[src/rtl/button_conditioner.sv]
// Conditions raw asynchronous buttons into debounced CLK-domain levels plus rise/fall pulses.
// Optional long-press pulse per channel is built when BUTTON_CONDITIONER_LONG_PRESS_EN is defined.
module button_conditioner #(
    parameter int   WIDTH           = 8,
    parameter int   SYNC_STAGES     = 2,
    parameter int   DEBOUNCE_CYCLES = 12000,
    parameter logic IDLE_LEVEL      = 1'b0,
    parameter int   LONG_CYCLES     = 12000000
) (
    input  logic             CLK,
    input  logic             rst,
    input  logic [WIDTH-1:0] btn_in,
    output logic [WIDTH-1:0] btn_level,
    output logic [WIDTH-1:0] btn_rise,
    output logic [WIDTH-1:0] btn_fall,
    output logic             any_rise,
    output logic [WIDTH-1:0] btn_long
);

    localparam int              CW       = $clog2(DEBOUNCE_CYCLES + 1);
    localparam logic [CW-1:0]   CNT_LAST = CW'(DEBOUNCE_CYCLES - 1);
    localparam logic [CW-1:0]   CNT_ONE  = CW'(1);
    localparam logic [WIDTH-1:0] IDLE_VEC = {WIDTH{IDLE_LEVEL}};

    generate
        if (SYNC_STAGES < 2) begin : g_bad_sync
            $error("button_conditioner: SYNC_STAGES must be >= 2");
        end
        if (DEBOUNCE_CYCLES < 1) begin : g_bad_debounce
            $error("button_conditioner: DEBOUNCE_CYCLES must be >= 1");
        end
        if (LONG_CYCLES < 1) begin : g_bad_long
            $error("button_conditioner: LONG_CYCLES must be >= 1");
        end
    endgenerate

    logic [SYNC_STAGES-1:0][WIDTH-1:0] sync_q, sync_d;
    logic [WIDTH-1:0]                  s;
    logic [WIDTH-1:0]                  level_q, level_d;
    logic [WIDTH-1:0][CW-1:0]          cnt_q, cnt_d;
    logic [WIDTH-1:0]                  rise_q, rise_d;
    logic [WIDTH-1:0]                  fall_q, fall_d;
    logic                              any_rise_q, any_rise_d;

    assign s = sync_q[SYNC_STAGES-1];

    always_comb begin
        sync_d = sync_q;
        sync_d[0] = btn_in;
        for (int k = 1; k < SYNC_STAGES; k++) begin
            sync_d[k] = sync_q[k-1];
        end
    end

    // The level only flips on the edge where the counter already sits at its last value,
    // so the counter itself never needs to hold DEBOUNCE_CYCLES.
    always_comb begin
        level_d = level_q;
        cnt_d   = cnt_q;
        rise_d  = '0;
        fall_d  = '0;
        for (int i = 0; i < WIDTH; i++) begin
            if (s[i] == level_q[i]) begin
                cnt_d[i] = '0;
            end else if (cnt_q[i] == CNT_LAST) begin
                level_d[i] = s[i];
                cnt_d[i]   = '0;
                rise_d[i]  = s[i];
                fall_d[i]  = ~s[i];
            end else begin
                cnt_d[i] = cnt_q[i] + CNT_ONE;
            end
        end
        any_rise_d = |rise_d;
    end

    always_ff @(posedge CLK) begin
        if (rst) begin
            sync_q     <= {SYNC_STAGES{IDLE_VEC}};
            level_q    <= IDLE_VEC;
            cnt_q      <= '0;
            rise_q     <= '0;
            fall_q     <= '0;
            any_rise_q <= 1'b0;
        end else begin
            sync_q     <= sync_d;
            level_q    <= level_d;
            cnt_q      <= cnt_d;
            rise_q     <= rise_d;
            fall_q     <= fall_d;
            any_rise_q <= any_rise_d;
        end
    end

    assign btn_level = level_q;
    assign btn_rise  = rise_q;
    assign btn_fall  = fall_q;
    assign any_rise  = any_rise_q;

`ifdef BUTTON_CONDITIONER_LONG_PRESS_EN
    localparam int            LW        = $clog2(LONG_CYCLES + 1);
    localparam logic [LW-1:0] HOLD_LAST = LW'(LONG_CYCLES - 1);
    localparam logic [LW-1:0] HOLD_SAT  = LW'(LONG_CYCLES);
    localparam logic [LW-1:0] HOLD_ONE  = LW'(1);

    logic [WIDTH-1:0][LW-1:0] hold_q, hold_d;
    logic [WIDTH-1:0]         long_q, long_d;

    // Parking at LONG_CYCLES (one past the pulse value) guarantees a single pulse per press.
    always_comb begin
        hold_d = hold_q;
        long_d = '0;
        for (int i = 0; i < WIDTH; i++) begin
            if (!level_q[i]) begin
                hold_d[i] = '0;
            end else if (hold_q[i] == HOLD_LAST) begin
                hold_d[i] = HOLD_SAT;
                long_d[i] = 1'b1;
            end else if (hold_q[i] != HOLD_SAT) begin
                hold_d[i] = hold_q[i] + HOLD_ONE;
            end
        end
    end

    always_ff @(posedge CLK) begin
        if (rst) begin
            hold_q <= '0;
            long_q <= '0;
        end else begin
            hold_q <= hold_d;
            long_q <= long_d;
        end
    end

    assign btn_long = long_q;
`else
    assign btn_long = '0;
`endif

endmodule

[config.mk]
export PLATFORM = ihp-sg13g2
export DESIGN_NAME = button_conditioner
export DESIGN_NICKNAME = d
export VERILOG_FILES = /design/src/rtl/button_conditioner.sv
export SDC_FILE = /design/constraint.sdc
export NUM_CORES = 1
export LEC_CHECK = 0
export ABC_AREA = 1
export BUFFER_PORTS_ARGS = -buffer_cell sg13g2_buf_2
export CAP_MARGIN = 25
export CORE_MARGIN = 25
export CORE_UTILIZATION = 59
export DETAILED_ROUTE_END_ITERATION = 8
export GPL_TIMING_DRIVEN = 0
export PLACE_DENSITY = 0.81
export SLEW_MARGIN = 20
export SYNTH_ARGS = -nofsm -noshare
export SYNTH_HDL_FRONTEND = slang
export SYNTH_SLANG_ARGS = --single-unit
[constraint.sdc]
create_clock -name CLK -period 1.52 [get_ports CLK]
set_input_delay 0.152 -clock CLK [delete_from_list [all_inputs] [get_ports CLK]]
set_output_delay 0.152 -clock CLK [all_outputs]
set_load 0.01 [all_outputs]
* Yosys cells after proc, flatten, opt, wreduce, memory -nomap -nowiden
Cells that the tools add are included.
Word-level totals: register bits 153, bits in latches 0, memory bits (writable) 0, memory bits (read-only) 0, input port bits 10, output and inout bits 33, logic and storage cells 117, memories kept 0
Operators by class: $add $sub $neg 8, multiply operators 0, divide/modulo/power cells 0, magnitude comparators 0, equal/unequal tests 16, shift-type cells 0, muxes and demuxes 16, bitwise logic cells 24, reductions and logical operators 25
Operators with widths (count):
- $add A14 B1 Y14 const B | 8
- $eq A14 B14 Y1 const B | 8
- $reduce_or A3 Y1 | 16
- $not A1 Y1 | 24
- $mux W1 | 16
- $reduce_and A2 Y1 | 8
- $eq A1 B1 Y1 | 8
- $reduce_or A8 Y1 | 1

* Logic depth before layout (Yosys ltp)
Gate-level depths: netlist of the first run.
depth after elaboration 4, mapped depth 12

* Least setup slack after synthesis of the first run
OpenSTA, ideal clock, no wires.
path type reg-to-reg, start point reg cnt_q[42] (netlist name), end point reg cnt_q[55] (netlist name), library setup time 0.119 ns, arrival time 1.113 ns, required time 1.401 ns, slack 0.288 ns, cell stages (with the launch flop) 10, cells stage by stage dfrbpq_1 -> nand2_2 -> nor3_2 -> nand3_1 -> nor3_2 -> nand3_1 -> nor3_2 -> nand2_2 -> nand2b_2 -> nor2b_2
On the way: longest elaborated chain between the ends 2, elaborated cells on any way between the ends 3, classes of those cells 1 x add/sub; 1 x eq/ne; 1 x reduce/logical
Ends and longest elaborated chain:
- start, declared | RTL line 40 | logic [WIDTH-1:0][CW-1:0] cnt_q, cnt_d;
- start signal, assigned | RTL line 88 | cnt_q <= cnt_d;
- branches (longest 2 deep; another with $add A14 B1 Y14)
Parallel ways; which one is timed is not known. A chain may end at the register's enable or synchronous reset.

* Worst setup path in the final report of the first run
start point reg cnt_q[28] (netlist name), end point reg cnt_q[41] (netlist name)
Same word-level chain as after synthesis.

==> flow_results.org, run 1 <==
** Worst hold path
- For hold timing, the worst endpoint is cnt_q[18].
- Cells on Worst Hold Path :: 4
- The tightest min-delay check is of the input port to register type.
- The startpoint identified for the worst hold timing path is rst.

** STA
- Maximum achievable frequency :: about 700 MHz
- The max-slew violation count is 0.
- The number of failing hold endpoints at the final stage came to 0.
- Setup violations remaining at the end of the flow were counted as 0.
- Final setup slack of the worst path :: about 0.076 ns
- The max-fanout violation count was 1.
- Final cycle utilization of the critical path :: 95.0%
- For the pin with the worst max-slew slack, the measured transition is 0.256 ns.
- Subtracting the final worst setup slack from the clock period gives 1.44 ns.
- Worst slew margin :: ~90%
- The clock arrives with 0.00453 ns of skew.
- Total negative setup slack :: 0 ns

** Setup path
- Launching point of the worst reg2reg path :: cnt_q[28]
- Data required time at the worst endpoint :: around 1.8 ns
- Data on the critical path arrives at its endpoint at 1.68 ns.
- The setup path with the least slack is of type register to register.
- For this run, the slowest stage of the critical path takes roughly 0.20 ns.
- Cell seen most often among critical-path stages :: nor3_2
- The worst register-to-register path has a setup slack of approximately 0.076 ns.
- STA classifies the critical path startpoint as a register.
- The critical path goes through nand2_2 > nor3_2 > nand3_1 > nor3_2 > nand3_1 > nor3_2 > nand2_2 > nand2_1 > nor2b_1.
- Nature of the critical path endpoint :: register
- Critical R2R Capture :: cnt_q[41]
- For this design, the slowest cell found on the critical path is dfrbpq_1.
- Worst r2r path cells :: 9
- In this run the worst path has a maximum fanout of 4.

** Global route
- Global routing consumed, over all layers together, roughly 6.8% of the routing resources.
- Global routing finished with a remaining overflow of 0.
- In this run the most used layer during global routing was Metal2.
- Metal3 layer usage reported by global route :: about a tenth
- In the global route stage, Metal4 resource usage came out at less than 1%.
- The first global-routing pass estimated around 31000 µm of wire.
- For this run, global-route usage on Metal2 was measured as about 17%.
- The number of antenna violations at the first check in global routing was 0.
- Largest net degree at the start of global routing :: 17
- The via count of the first global-routing pass was roughly 5200.

** Die
- The total area inside the core boundary comes to 0.0201 mm².
- Site Rows :: 37
- Tapcell Cnt :: 0
- For this configuration, the core starts out at a cell density of between 60% and 70%.
- Vert. Die Dim :: ~190 µm
- The floorplan step defined a die boundary enclosing ~0.038 mm².
- In this run the horizontal extent of the chip is just under 200 µm.
- I/O pin cnt :: 43

** Final layout
- Post-layout net count :: ~1100
- Area occupied by multi-input gates :: about 0.0042 mm²
- Ratio of cells with drive above 1 in the final layout :: between 10% and 20%
- Registers take 0.00750 mm².
- The library cells used most frequently in the layout, excluding fill and tap cells, are dfrbpq_1 (153), tiehi (153), nor2_1 (131), inv_1 (109), nor3_1 (104).
- 0 antenna diodes ended up in the layout.
- Util after Layout :: between 70% and 80%
- Fill cells in the final layout number roughly 800.
- Layout-stage area growth over the synthesis result :: 28.6%
- After routing the design area is between 0.015 and 0.02 mm².

** Synthesis
- Yosys warns :: 1
- Post-synthesis cell area :: 0.0124 mm²
- Top FF cell, synth :: dfrbpq_1
- Share of the synthesized area in the top cell type :: between 60% and 70%
- In this run, synthesis produced a sequential element count of 153.
- By area the synthesized netlist is led by dfrbpq_1 (61%), nor2_1 (7.9%), nor3_1 (7.6%).
- The synthesized design spends more area on one cell type than any other, namely dfrbpq_1.
- In the synthesized netlist, the number of instances is 748.
- After synthesis, the netlist uses 26 different library cells.
- Summing the sequential cell areas from Yosys gives about three fifths of the chip area.
- After synthesis, the mean cell area works out to 16.6 µm².

** CTS
- Clock Tree Buf Depth :: 3
- H-tree levels :: 5
- CTS saw around 150 sinks.
- Clock transition time at the flip-flop clock pins of the worst setup and hold paths :: 0.03 ns
- TritonCTS clock tree :: done
- Cell at the root of the clock tree :: buf_8
- The later pin in the worst-skew pair is clocked with a latency of about 0.36 ns.
- Clock tree synthesis inserted a total of 49 buffers.

** Placement
- Input and output buffers added on the ports amount to 33.
- In this run the cell area measured after placement is between 0.01 and 0.015 mm².
- Pre-CTS setup slack :: 0.0395 ns
- The congestion estimate from routability-driven global placement came to 0.484.
- The HPWL after detailed placement is 13600 µm.

** Detailed routing
- Dividing the detail-routed via count by the number of cells gives approximately 5.1.
- Initial DRC Count :: a little over 300
- Drt total wl :: approximately 20000 µm
- Remaining number of nets flagged by the antenna check after routing :: 0
- The detailed router placed between 5000 and 6000 vias in this run.
- The first TritonRoute pass finished after 5 iterations.
- Average wire per standard cell :: between 15 and 20 µm
- In the routed design, unresolved DRC markers number 0.

** Pwr
- The analysis attributes to cell leakage a power of 358 nW.
- Power density over the cells :: about 640 mW/mm²
- VDD sags by at most 23.2 mV.

** Status
- Violated checks :: fanout limit
- The run finished, with violations left.

** Flow run
- Max-cap violations in this run came to 0.
sequential cells by signal (all words and copies together) (netlist names):
signal	count
btn_fall	8
any_rise	1
s	8
sync_d	8
btn_level	8
btn_rise	8
cnt_q	112
power breakdown:
| part | switching (mW) | internal, mW |
|---|---|---|
| Combinational | 0.0930 | 0.0427 |
| Sequential | 0.00906 | 5.48 |
| Clock | 1.36 | 3.13 |
| Total | 1.46 | 8.65 |
worst max-delay path by stage:
| stage | depth (start not counted) | end | startpoint | slack, ns |
|---|---|---|---|---|
| after floorplan | 9 | cnt_q[55] | cnt_q[42] | 0.29 |
| after global placement | 9 | cnt_q[55] | cnt_q[42] | 0.13 |
| after detailed placement | 9 | cnt_q[55] | cnt_q[42] | 0.04 |
| after CTS | 9 | cnt_q[55] | cnt_q[42] | 0.03 |
| after global routing | 9 | cnt_q[41] | cnt_q[28] | -0.05 |
| final | 9 | cnt_q[41] | cnt_q[28] | 0.08 |
logic make-up after synthesis:
logic type	Yosys count	synth area share [%]
other cells	2	0.117
flops	153	60.5
simple gates	429	30.1
buf+inv	124	5.77
xor+xnor	11	1.29
compound gates	29	2.18
worst max-delay path, delay by kind of cell (launching register included):
kind	cells	cell delay, ns
DFF	1	0.20
and+or+nand+nor	9	1.12
through the flow:
step                      power (mW)  hold WS, ns  cells
final                           10.1        0.162   1054
after global routing            10.4        0.178   1054
after CTS                       10.1        0.161   1016
after detailed placement        5.65        0.250    952
after global placement          5.64        0.249    940
after floorplan                 5.62        0.242    907
per-layer routing:
layer   wire length (µm)  vias up
Metal1                 -     2959
Metal4               740        0
Metal2             10700     2260
Metal5                 0        -
Metal3              8000      120
layout make-up:
type	instances	area share, %
multi-input cells	469	26.4
flip-flops and latches	153	47.1
plain buffers	22	1.00
clock inverters	7	0.239
inverters	102	3.49
tie cells	161	7.34
clock buffers	49	9.45
repair buffers	91	5.03
repair_timing:
item	4_1_cts	5_1_grt
setup buffers	0	38
endpoints found under the setup margin	0	30
resized for setup	0	13
hold buffers	8	0
endpoints found under the hold margin	8	0
Yosys cell counts (3+ instances only):
| library cell | n |
|---|---|
| dfrbpq_1 | 153 |
| o21ai_1 | 10 |
| buf_1 | 22 |
| a21oi_1 | 17 |
| nand2_1 | 64 |
| and2_1 | 4 |
| nor2b_1 | 30 |
| nand3_1 | 31 |
| nor3_2 | 12 |
| nand2_2 | 11 |
| xnor2_1 | 10 |
| nor2_1 | 134 |
| nand4_1 | 11 |
| nor2b_2 | 10 |
| nor3_1 | 104 |
| nand2b_1 | 3 |
| nor4_1 | 8 |
| nand3b_1 | 3 |
| inv_1 | 102 |
No activity file was read; power rests on OpenSTA's default activity.
==> inputs of run 2 (changes only) <==
Settings changed: MAX_ROUTING_LAYER set to Metal4.
==> run 2 against run 1 <==
Effect of this change: the flow still finishes with violations (fanout limit); die area is the same; fmax shrank 0.23%; clock skew is 0.0010 ns lower; clock power hardly changed; global-route usage is 2.6 points higher; first-iteration DRC count decreased by 7.1%.
==> flow_results.org, run 2 (same netlist as run 1, synthesis figures left out) <==
** Pwr
- Peak supply drop :: 23.3 mV
- Dividing total power by cell area gives a power density of ~630 mW/mm².
- The share of total power dissipated in the clock network is between 40% and 50%.
- Total net switching power :: approximately 1.5 mW
- Switch share :: roughly 14%
- Static Leakage :: approximately 360 nW
- The share of total power dissipated in sequential elements is 54.3%.
- Proportion of power drawn by combinational gates :: 1.3%
- Internal power comes to around 8.7 mW.

** CTS
- Sink Count :: ~150
- Clock transition time at the flip-flop clock pins of the worst setup and hold paths :: roughly 0.030 ns
- TritonCTS built the clock tree.
- Clock Tree Buf Depth :: 3
- H-tree levels :: 5
- Cell at the root of the clock tree :: buf_8
- Clock network latency to the later pin of the worst-skew pair :: ~0.36 ns
- Buffers inserted during clock tree synthesis total approximately 50.

** Detailed routing
- Average wire per standard cell :: 18.5 µm
- Wires add up to 19500 µm.
- After the first detailed-routing iteration, the DRC count stood at between 200 and 300.
- Ratio of routed vias to standard cells :: a little over 5
- Remaining number of nets flagged by the antenna check after routing :: 0
- Length of routed Metal3 wiring :: 8000 µm
- After detailed routing, the Metal4 layer carries 657 µm of wire.
- The pre-antenna-repair detailed-routing pass consisted of 5 iterations.
- For this block, the via count after detailed routing is roughly 5400.
- After detailed routing, the wire length on Metal2 is roughly 11000 µm.
- In the routed design, unresolved DRC markers number 0.

** STA
- Count of endpoints failing setup in the final report :: 0
- Final setup slack of the worst path :: slightly above 0.07 ns
- Number of max-fanout violations in the final report :: 1
- The number of failing hold endpoints at the final stage came to 0.
- Final cycle utilization of the critical path :: between 90% and 100%
- Worst clock skew :: between 0.003 and 0.004 ns
- Final hold analysis gives a worst-case slack of about 0.16 ns.
- The routed design could run at a clock period as short as 1.45 ns.
- For the pin with the worst max-slew slack, the measured transition is about 0.27 ns.
- Maximum achievable frequency :: 691 MHz
- Final Max Slew Viols :: 0
- Worst slew margin :: roughly nine tenths
- Total negative setup slack :: 0 ns

** Placement
- The congestion estimate from routability-driven global placement came to approximately 0.60.
- Detailed placement ended at an HPWL of about 14000 µm.
- Port buffering added 33 buffers.
- OpenSTA, run right after detailed placement, puts the worst setup slack at between 0.03 and 0.04 ns.
- Placed cell areas :: 0.0139 mm²

** Final layout
- Final design area excluding fillers :: 0.0159 mm²
- Area occupied by multi-input gates :: between 0.004 and 0.005 mm²
- Count of fill cells added during filler insertion :: between 800 and 900
- Post-layout net count :: about 1100
- Register with the most flip-flops :: cnt_q
- Util after Layout :: around 79%
- Leaving out fill and tap cells, the most frequent cells in the layout are dfrbpq_1 (153), tiehi (153), nor2_1 (131), inv_1 (109), nor3_1 (104).
- Flip-flop count of the largest register after layout :: approximately 110
- The repair_antennas step left the layout with diodes totalling 0.
- Of the cells placed in the final design, the portion with a size suffix greater than 1 is 12.3%.
- From synthesis to final layout, the design area changed by 28.6%.
- Registers take about 0.0075 mm².

** Global route
- Entering global routing, the biggest net connects 17 pins.
- First-pass GRT wire length :: 31000 µm
- Number of antenna violations at the first check in global routing :: 0
- Global routing finished with a remaining overflow of 0.
- The via count of the first global-routing pass came to around 5200.
- Gr usage total :: under 10%

** Die
- For this configuration, the core starts out at a cell density of between 60% and 70%.
- The design received a total of 0 well taps at floorplan.
- Site Rows :: 37
- I/O pin cnt :: 43
- Measured along the x axis, the die boundary spans a little under 200 µm.
- The floorplan step defined a die boundary enclosing about 0.038 mm².
- The region available for standard cell placement spans around 0.020 mm².
- Vert. Die Dim :: between 150 and 200 µm

** Setup path
- In this run the register-to-register setup slack is a little over 0.07 ns.
- Startpoint kind of the worst setup timing path :: register
- The startpoint identified for the worst register-to-register timing path is cnt_q[28].
- The worst setup path is captured at a register.
- For the worst flop-to-flop path, the logic depth is 9.
- In this run the worst path has a maximum fanout of 4.
- Data required time at the worst endpoint :: 1.76 ns
- At the worst endpoint, the arrival time is about 1.7 ns.
- Type of the worst setup path :: register to register
- Critical R2R Capture :: cnt_q[41]

** Worst hold path
- Cells on Worst Hold Path :: 4
- Hold Path End :: cnt_q[18]
- Min-Delay Path Class :: input port to register
- Hold path start :: rst

** Status
- The checks that failed: fanout limit.
- The flow ran to the end, but the final reports show violations.

** Flow run
- The tool flagged a number of max-cap violations equal to 0.
run 2: cell counts in the layout (fill, tap and decap cells not counted):
No cell type changed its count.
run 2: what timing repair did:
action,in CTS,in global routing
endpoints found under the setup margin,0,30
hold endpoints to repair,8,0
setup buffers,0,38
hold buffers,8,0
gates resized for setup,0,13
run 2: how the worst max path moves through the flow:
| stage | endpoint | start | slack (ns) | cells after the start |
|---|---|---|---|---|
| after global placement | cnt_q[55] | cnt_q[42] | 0.13 | 9 |
| after detailed placement | cnt_q[55] | cnt_q[42] | 0.04 | 9 |
| after floorplan | cnt_q[55] | cnt_q[42] | 0.29 | 9 |
| after global routing | cnt_q[41] | cnt_q[28] | -0.06 | 9 |
| after CTS | cnt_q[55] | cnt_q[42] | 0.03 | 9 |
| final | cnt_q[41] | cnt_q[28] | 0.07 | 9 |
run 2: power groups by stage:
stage          clock network (mW)  logic (mW)  registers, mW
3_3_place_gp                    0       0.106           5.53
2_1_floorplan                   0      0.0854           5.53
6_report                     4.48       0.136           5.49
3_5_place_dp                    0       0.113           5.53
5_1_grt                      4.73       0.157           5.49
4_1_cts                      4.53       0.126           5.49
run 2: layout make-up:
cell class,count,area share [%]
inverters,102,3.49
clock inverters,7,0.239
tie cells,161,7.34
plain buffers,22,1.00
multi-input cells,469,26.4
clock buffers,49,9.45
repair buffers,91,5.03
flip-flops and latches,153,47.1
run 2: critical path, cell delays in order (launching register included):
cell      delay (ns)
dfrbpq_1        0.20
nand2_2         0.08
nor3_2          0.12
nand3_1         0.18
nor3_2          0.16
nand3_1         0.18
nor3_2          0.19
nand2_2         0.08
nand2_1         0.04
nor2b_1         0.09
run 2: metal layers:
metal | GRT usage, % | share of wire (%)
Metal2 | 17.5 | 56
Metal3 | 10.3 | 41
Metal4 | 0.0686 | 3.4
Metal5 | - | 0
run 2: through the flow:
| stage | total power, mW | std cells |
|---|---|---|
| final | 10.1 | 1054 |
| after global placement | 5.64 | 940 |
| after detailed placement | 5.65 | 952 |
| after floorplan | 5.62 | 907 |
| after global routing | 10.4 | 1054 |
| after CTS | 10.1 | 1016 |
==> inputs of run 3 (changes only) <==
Settings changed: PLACE_DENSITY 0.81 to 0.8.
==> run 3 against run 2 <==
Effect of this change: the run still ends with fanout limit unresolved; combinational power about the same; core utilization fell by 0.23 points; non-clock buffer count decreased by 6; register-to-register slack worse by 0.02 ns; cell count decreased by 0.57%; worst hold slack improved by 0.037 ns; sequential power about the same; critical endpoint is now cnt_q[83]; fmax is 1.5% lower; clock-buffer cell count did not move; setup slack got worse by 0.021 ns.
==> flow_results.org, run 3 (same netlist as run 1, synthesis figures left out) <==
** Status
- The run finished, with violations left.
- Violated checks :: fanout limit

** Pwr
- Switch share :: 14.3%
- Power, Total :: just over 10 mW
- Power Internal :: 8.65 mW
- Summed over all cells, the static leakage comes to 376 nW.
- Per report_power, the combinational group accounts for 1.4% of the total.
- Of the total power, registers draw 54.4%.
- Clock share of power :: approximately 44%
- Peak supply drop :: about 8.2 mV
- Power density over the cells :: roughly 640 mW/mm²
- Summed over all nets, the switching power comes to approximately 1.4 mW.

** Detailed routing
- Dividing the detail-routed via count by the number of cells gives between 5 and 6.
- In the routed design, unresolved DRC markers number 0.
- Summed over all layers, the routed wires come to between 20000 and 25000 µm.
- Remaining number of nets flagged by the antenna check after routing :: 0
- The detailed router placed between 5000 and 6000 vias in this run.
- Average wire per standard cell :: 19.6 µm
- The first detailed-routing pass ran for 5 iterations.
- For this block, the initial DRC count from the detailed router was between 300 and 400.

** CTS
- Clock Tree Buf Depth :: 3
- Clock network latency to the later pin of the worst-skew pair :: between 0.3 and 0.4 ns
- The root buffer cell chosen for the clock tree is buf_8.
- Clock transition time at the flip-flop clock pins of the worst setup and hold paths :: around 0.02 ns
- Num CTS Buffers :: 49
- H-tree levels :: 5
- TritonCTS built the clock tree.
- The clock net in this run drives a total of 153 sinks.

** Setup path
- Crit Path Max Fanout :: 4
- Worst r2r path cells :: 9
- The most critical setup path has its startpoint at cnt_q[71].
- R2r setup slk :: ~0.05 ns
- At the worst endpoint, the required time is approximately 1.8 ns.
- The worst register-to-register path ends at cnt_q[83].
- Data on the critical path arrives at its endpoint at 1.71 ns.
- STA classifies the critical path endpoint as a register.
- The critical path is of the register to register type.
- In this run the critical register-to-register path is launched from cnt_q[71].
- Startpoint kind of the worst setup timing path :: register

** STA
- The final critical path takes up between 90% and 100% of the cycle.
- Worst slew margin :: between 90% and 100%
- Number of max-fanout violations in the final report :: 1
- Final setup slack of the worst path :: between 0.05 and 0.06 ns
- Clock skew on the completed layout was measured at between 0.005 and 0.006 ns.
- The max-slew violation count is 0.
- Subtracting the final worst setup slack from the clock period gives between 1 and 1.5 ns.
- For the pin with the worst max-slew slack, the measured transition is between 0.2 and 0.25 ns.
- RSZ-0062 raised after global routing :: yes
- Setup violations remaining at the end of the flow were counted as 0.
- The number of failing hold endpoints at the final stage came to 0.
- Maximum achievable frequency :: roughly 680 MHz

** Global route
- Overflow after GRT :: 0
- In the global route stage, Metal2 resource usage came out at around a fifth.
- Global routing used 0.0343% of the available Metal4 tracks.
- The number of antenna violations at the first check in global routing was 0.
- The first global-routing pass estimated ~32000 µm of wire.
- Metal2 is the most crowded layer.
- Number of global-route vias before repair :: 5343
- Entering global routing, the biggest net connects 17 pins.
- Metal3 layer usage reported by global route :: between 9 and 10%
- Gr usage total :: approximately 10%

** Placement
- Number of buffer cells added on primary ports :: 33
- Prior to clock tree synthesis, the placed netlist has a worst setup slack of around 0.031 ns.
- Routability congestion estimate :: about 0.6
- Inst Count DP :: 952
- HPWL reported at the end of detailed placement :: approximately 15000 µm

** Die
- Die Outline Area :: between 0.03 and 0.04 mm²
- The die is about 190 µm wide.
- I/O pin cnt :: 43
- Starting Density :: 61.5%
- Area of the core :: 0.0201 mm²
- Site Rows :: 37
- Vert. Die Dim :: between 150 and 200 µm
- Tapcell Cnt :: 0

** Final layout
- Register with the most flip-flops :: cnt_q
- The library cell used most frequently in the layout, excluding fill and tap cells, is tiehi.
- Util after Layout :: 78.8%
- Layout-stage area growth over the synthesis result :: 28.2%
- Antenna diode count :: 0
- Flip-flop count of the largest register after layout :: between 100 and 150
- Ratio of cells with drive above 1 in the final layout :: 12.6%
- The library cells used most frequently in the layout, excluding fill and tap cells, are tiehi (153), dfrbpq_1 (152), nor2_1 (131), inv_1 (109), nor3_1 (104).
- Final cell count without fillers :: roughly 1000
- In the final design database the tool counted about 1100 nets.

** Worst hold path
- The worst hold path belongs to the class input port to register.
- The worst hold path terminates at cnt_q[18].
- Hold path start :: rst
- Cells on Worst Hold Path :: 4

** Flow run
- Number of maximum-capacitance violations :: 0
## run 3: layer usage
metal,share of wire [%],vias up,routed length [µm]
Metal1,-,2954,-
Metal2,58,2440,11900
Metal3,38,173,7770
Metal4,4.2,0,869
Metal5,0,-,0
## run 3: power by group through the flow
stage | registers [mW] | logic, mW | clock network, mW
CTS | 5.49 | 0.128 | 4.51
detailed placement | 5.54 | 0.114 | 0
finish | 5.49 | 0.138 | 4.47
floorplan | 5.53 | 0.0854 | 0
global placement | 5.53 | 0.105 | 0
global route | 5.49 | 0.158 | 4.70
## run 3: final cells by class
type                       count  area, µm²
sequential                   153       7500
fill                         750       4260
multi-input combinational    469       4200
clock buffer                  49       1500
tie                          161       1170
timing repair buffer          85        753
inverter                     102        555
buffer                        22        160
clock inverter                 7       38.1
## run 3: timing repair
action                                  in CTS  in global routing
endpoints found under the hold margin        8                  0
hold buffers                                 8                  0
setup buffers                                0                 32
gates resized for setup                      0                 13
endpoints found under the setup margin       0                 36
## run 3: worst max-delay path by stage
stage	endpoint	slack (ns)
after floorplan	cnt_q[55]	0.29
after global placement	cnt_q[55]	0.14
after detailed placement	cnt_q[83]	0.03
after CTS	cnt_q[83]	0.01
after global routing	cnt_q[111]	-0.06
final	cnt_q[83]	0.05
## run 3: stage by stage
stage	hold slack (ns)	cell area, µm²	setup TNS, ns
3_5_place_dp	0.250	13900	0
6_report	0.199	15900	0
3_3_place_gp	0.248	13800	0
5_1_grt	0.218	15900	-0.174
4_1_cts	0.192	15600	0
2_1_floorplan	0.242	13500	0
## run 3: worst max-delay path, cell delays in order (launching register included)
cell,delay (ns)
dfrbpq_1,0.19
nand2_2,0.08
nor3_2,0.15
nand3_1,0.16
nor3_2,0.18
nand3_1,0.19
nor3_2,0.19
nand2_2,0.07
nand2b_1,0.05
nor2b_1,0.09
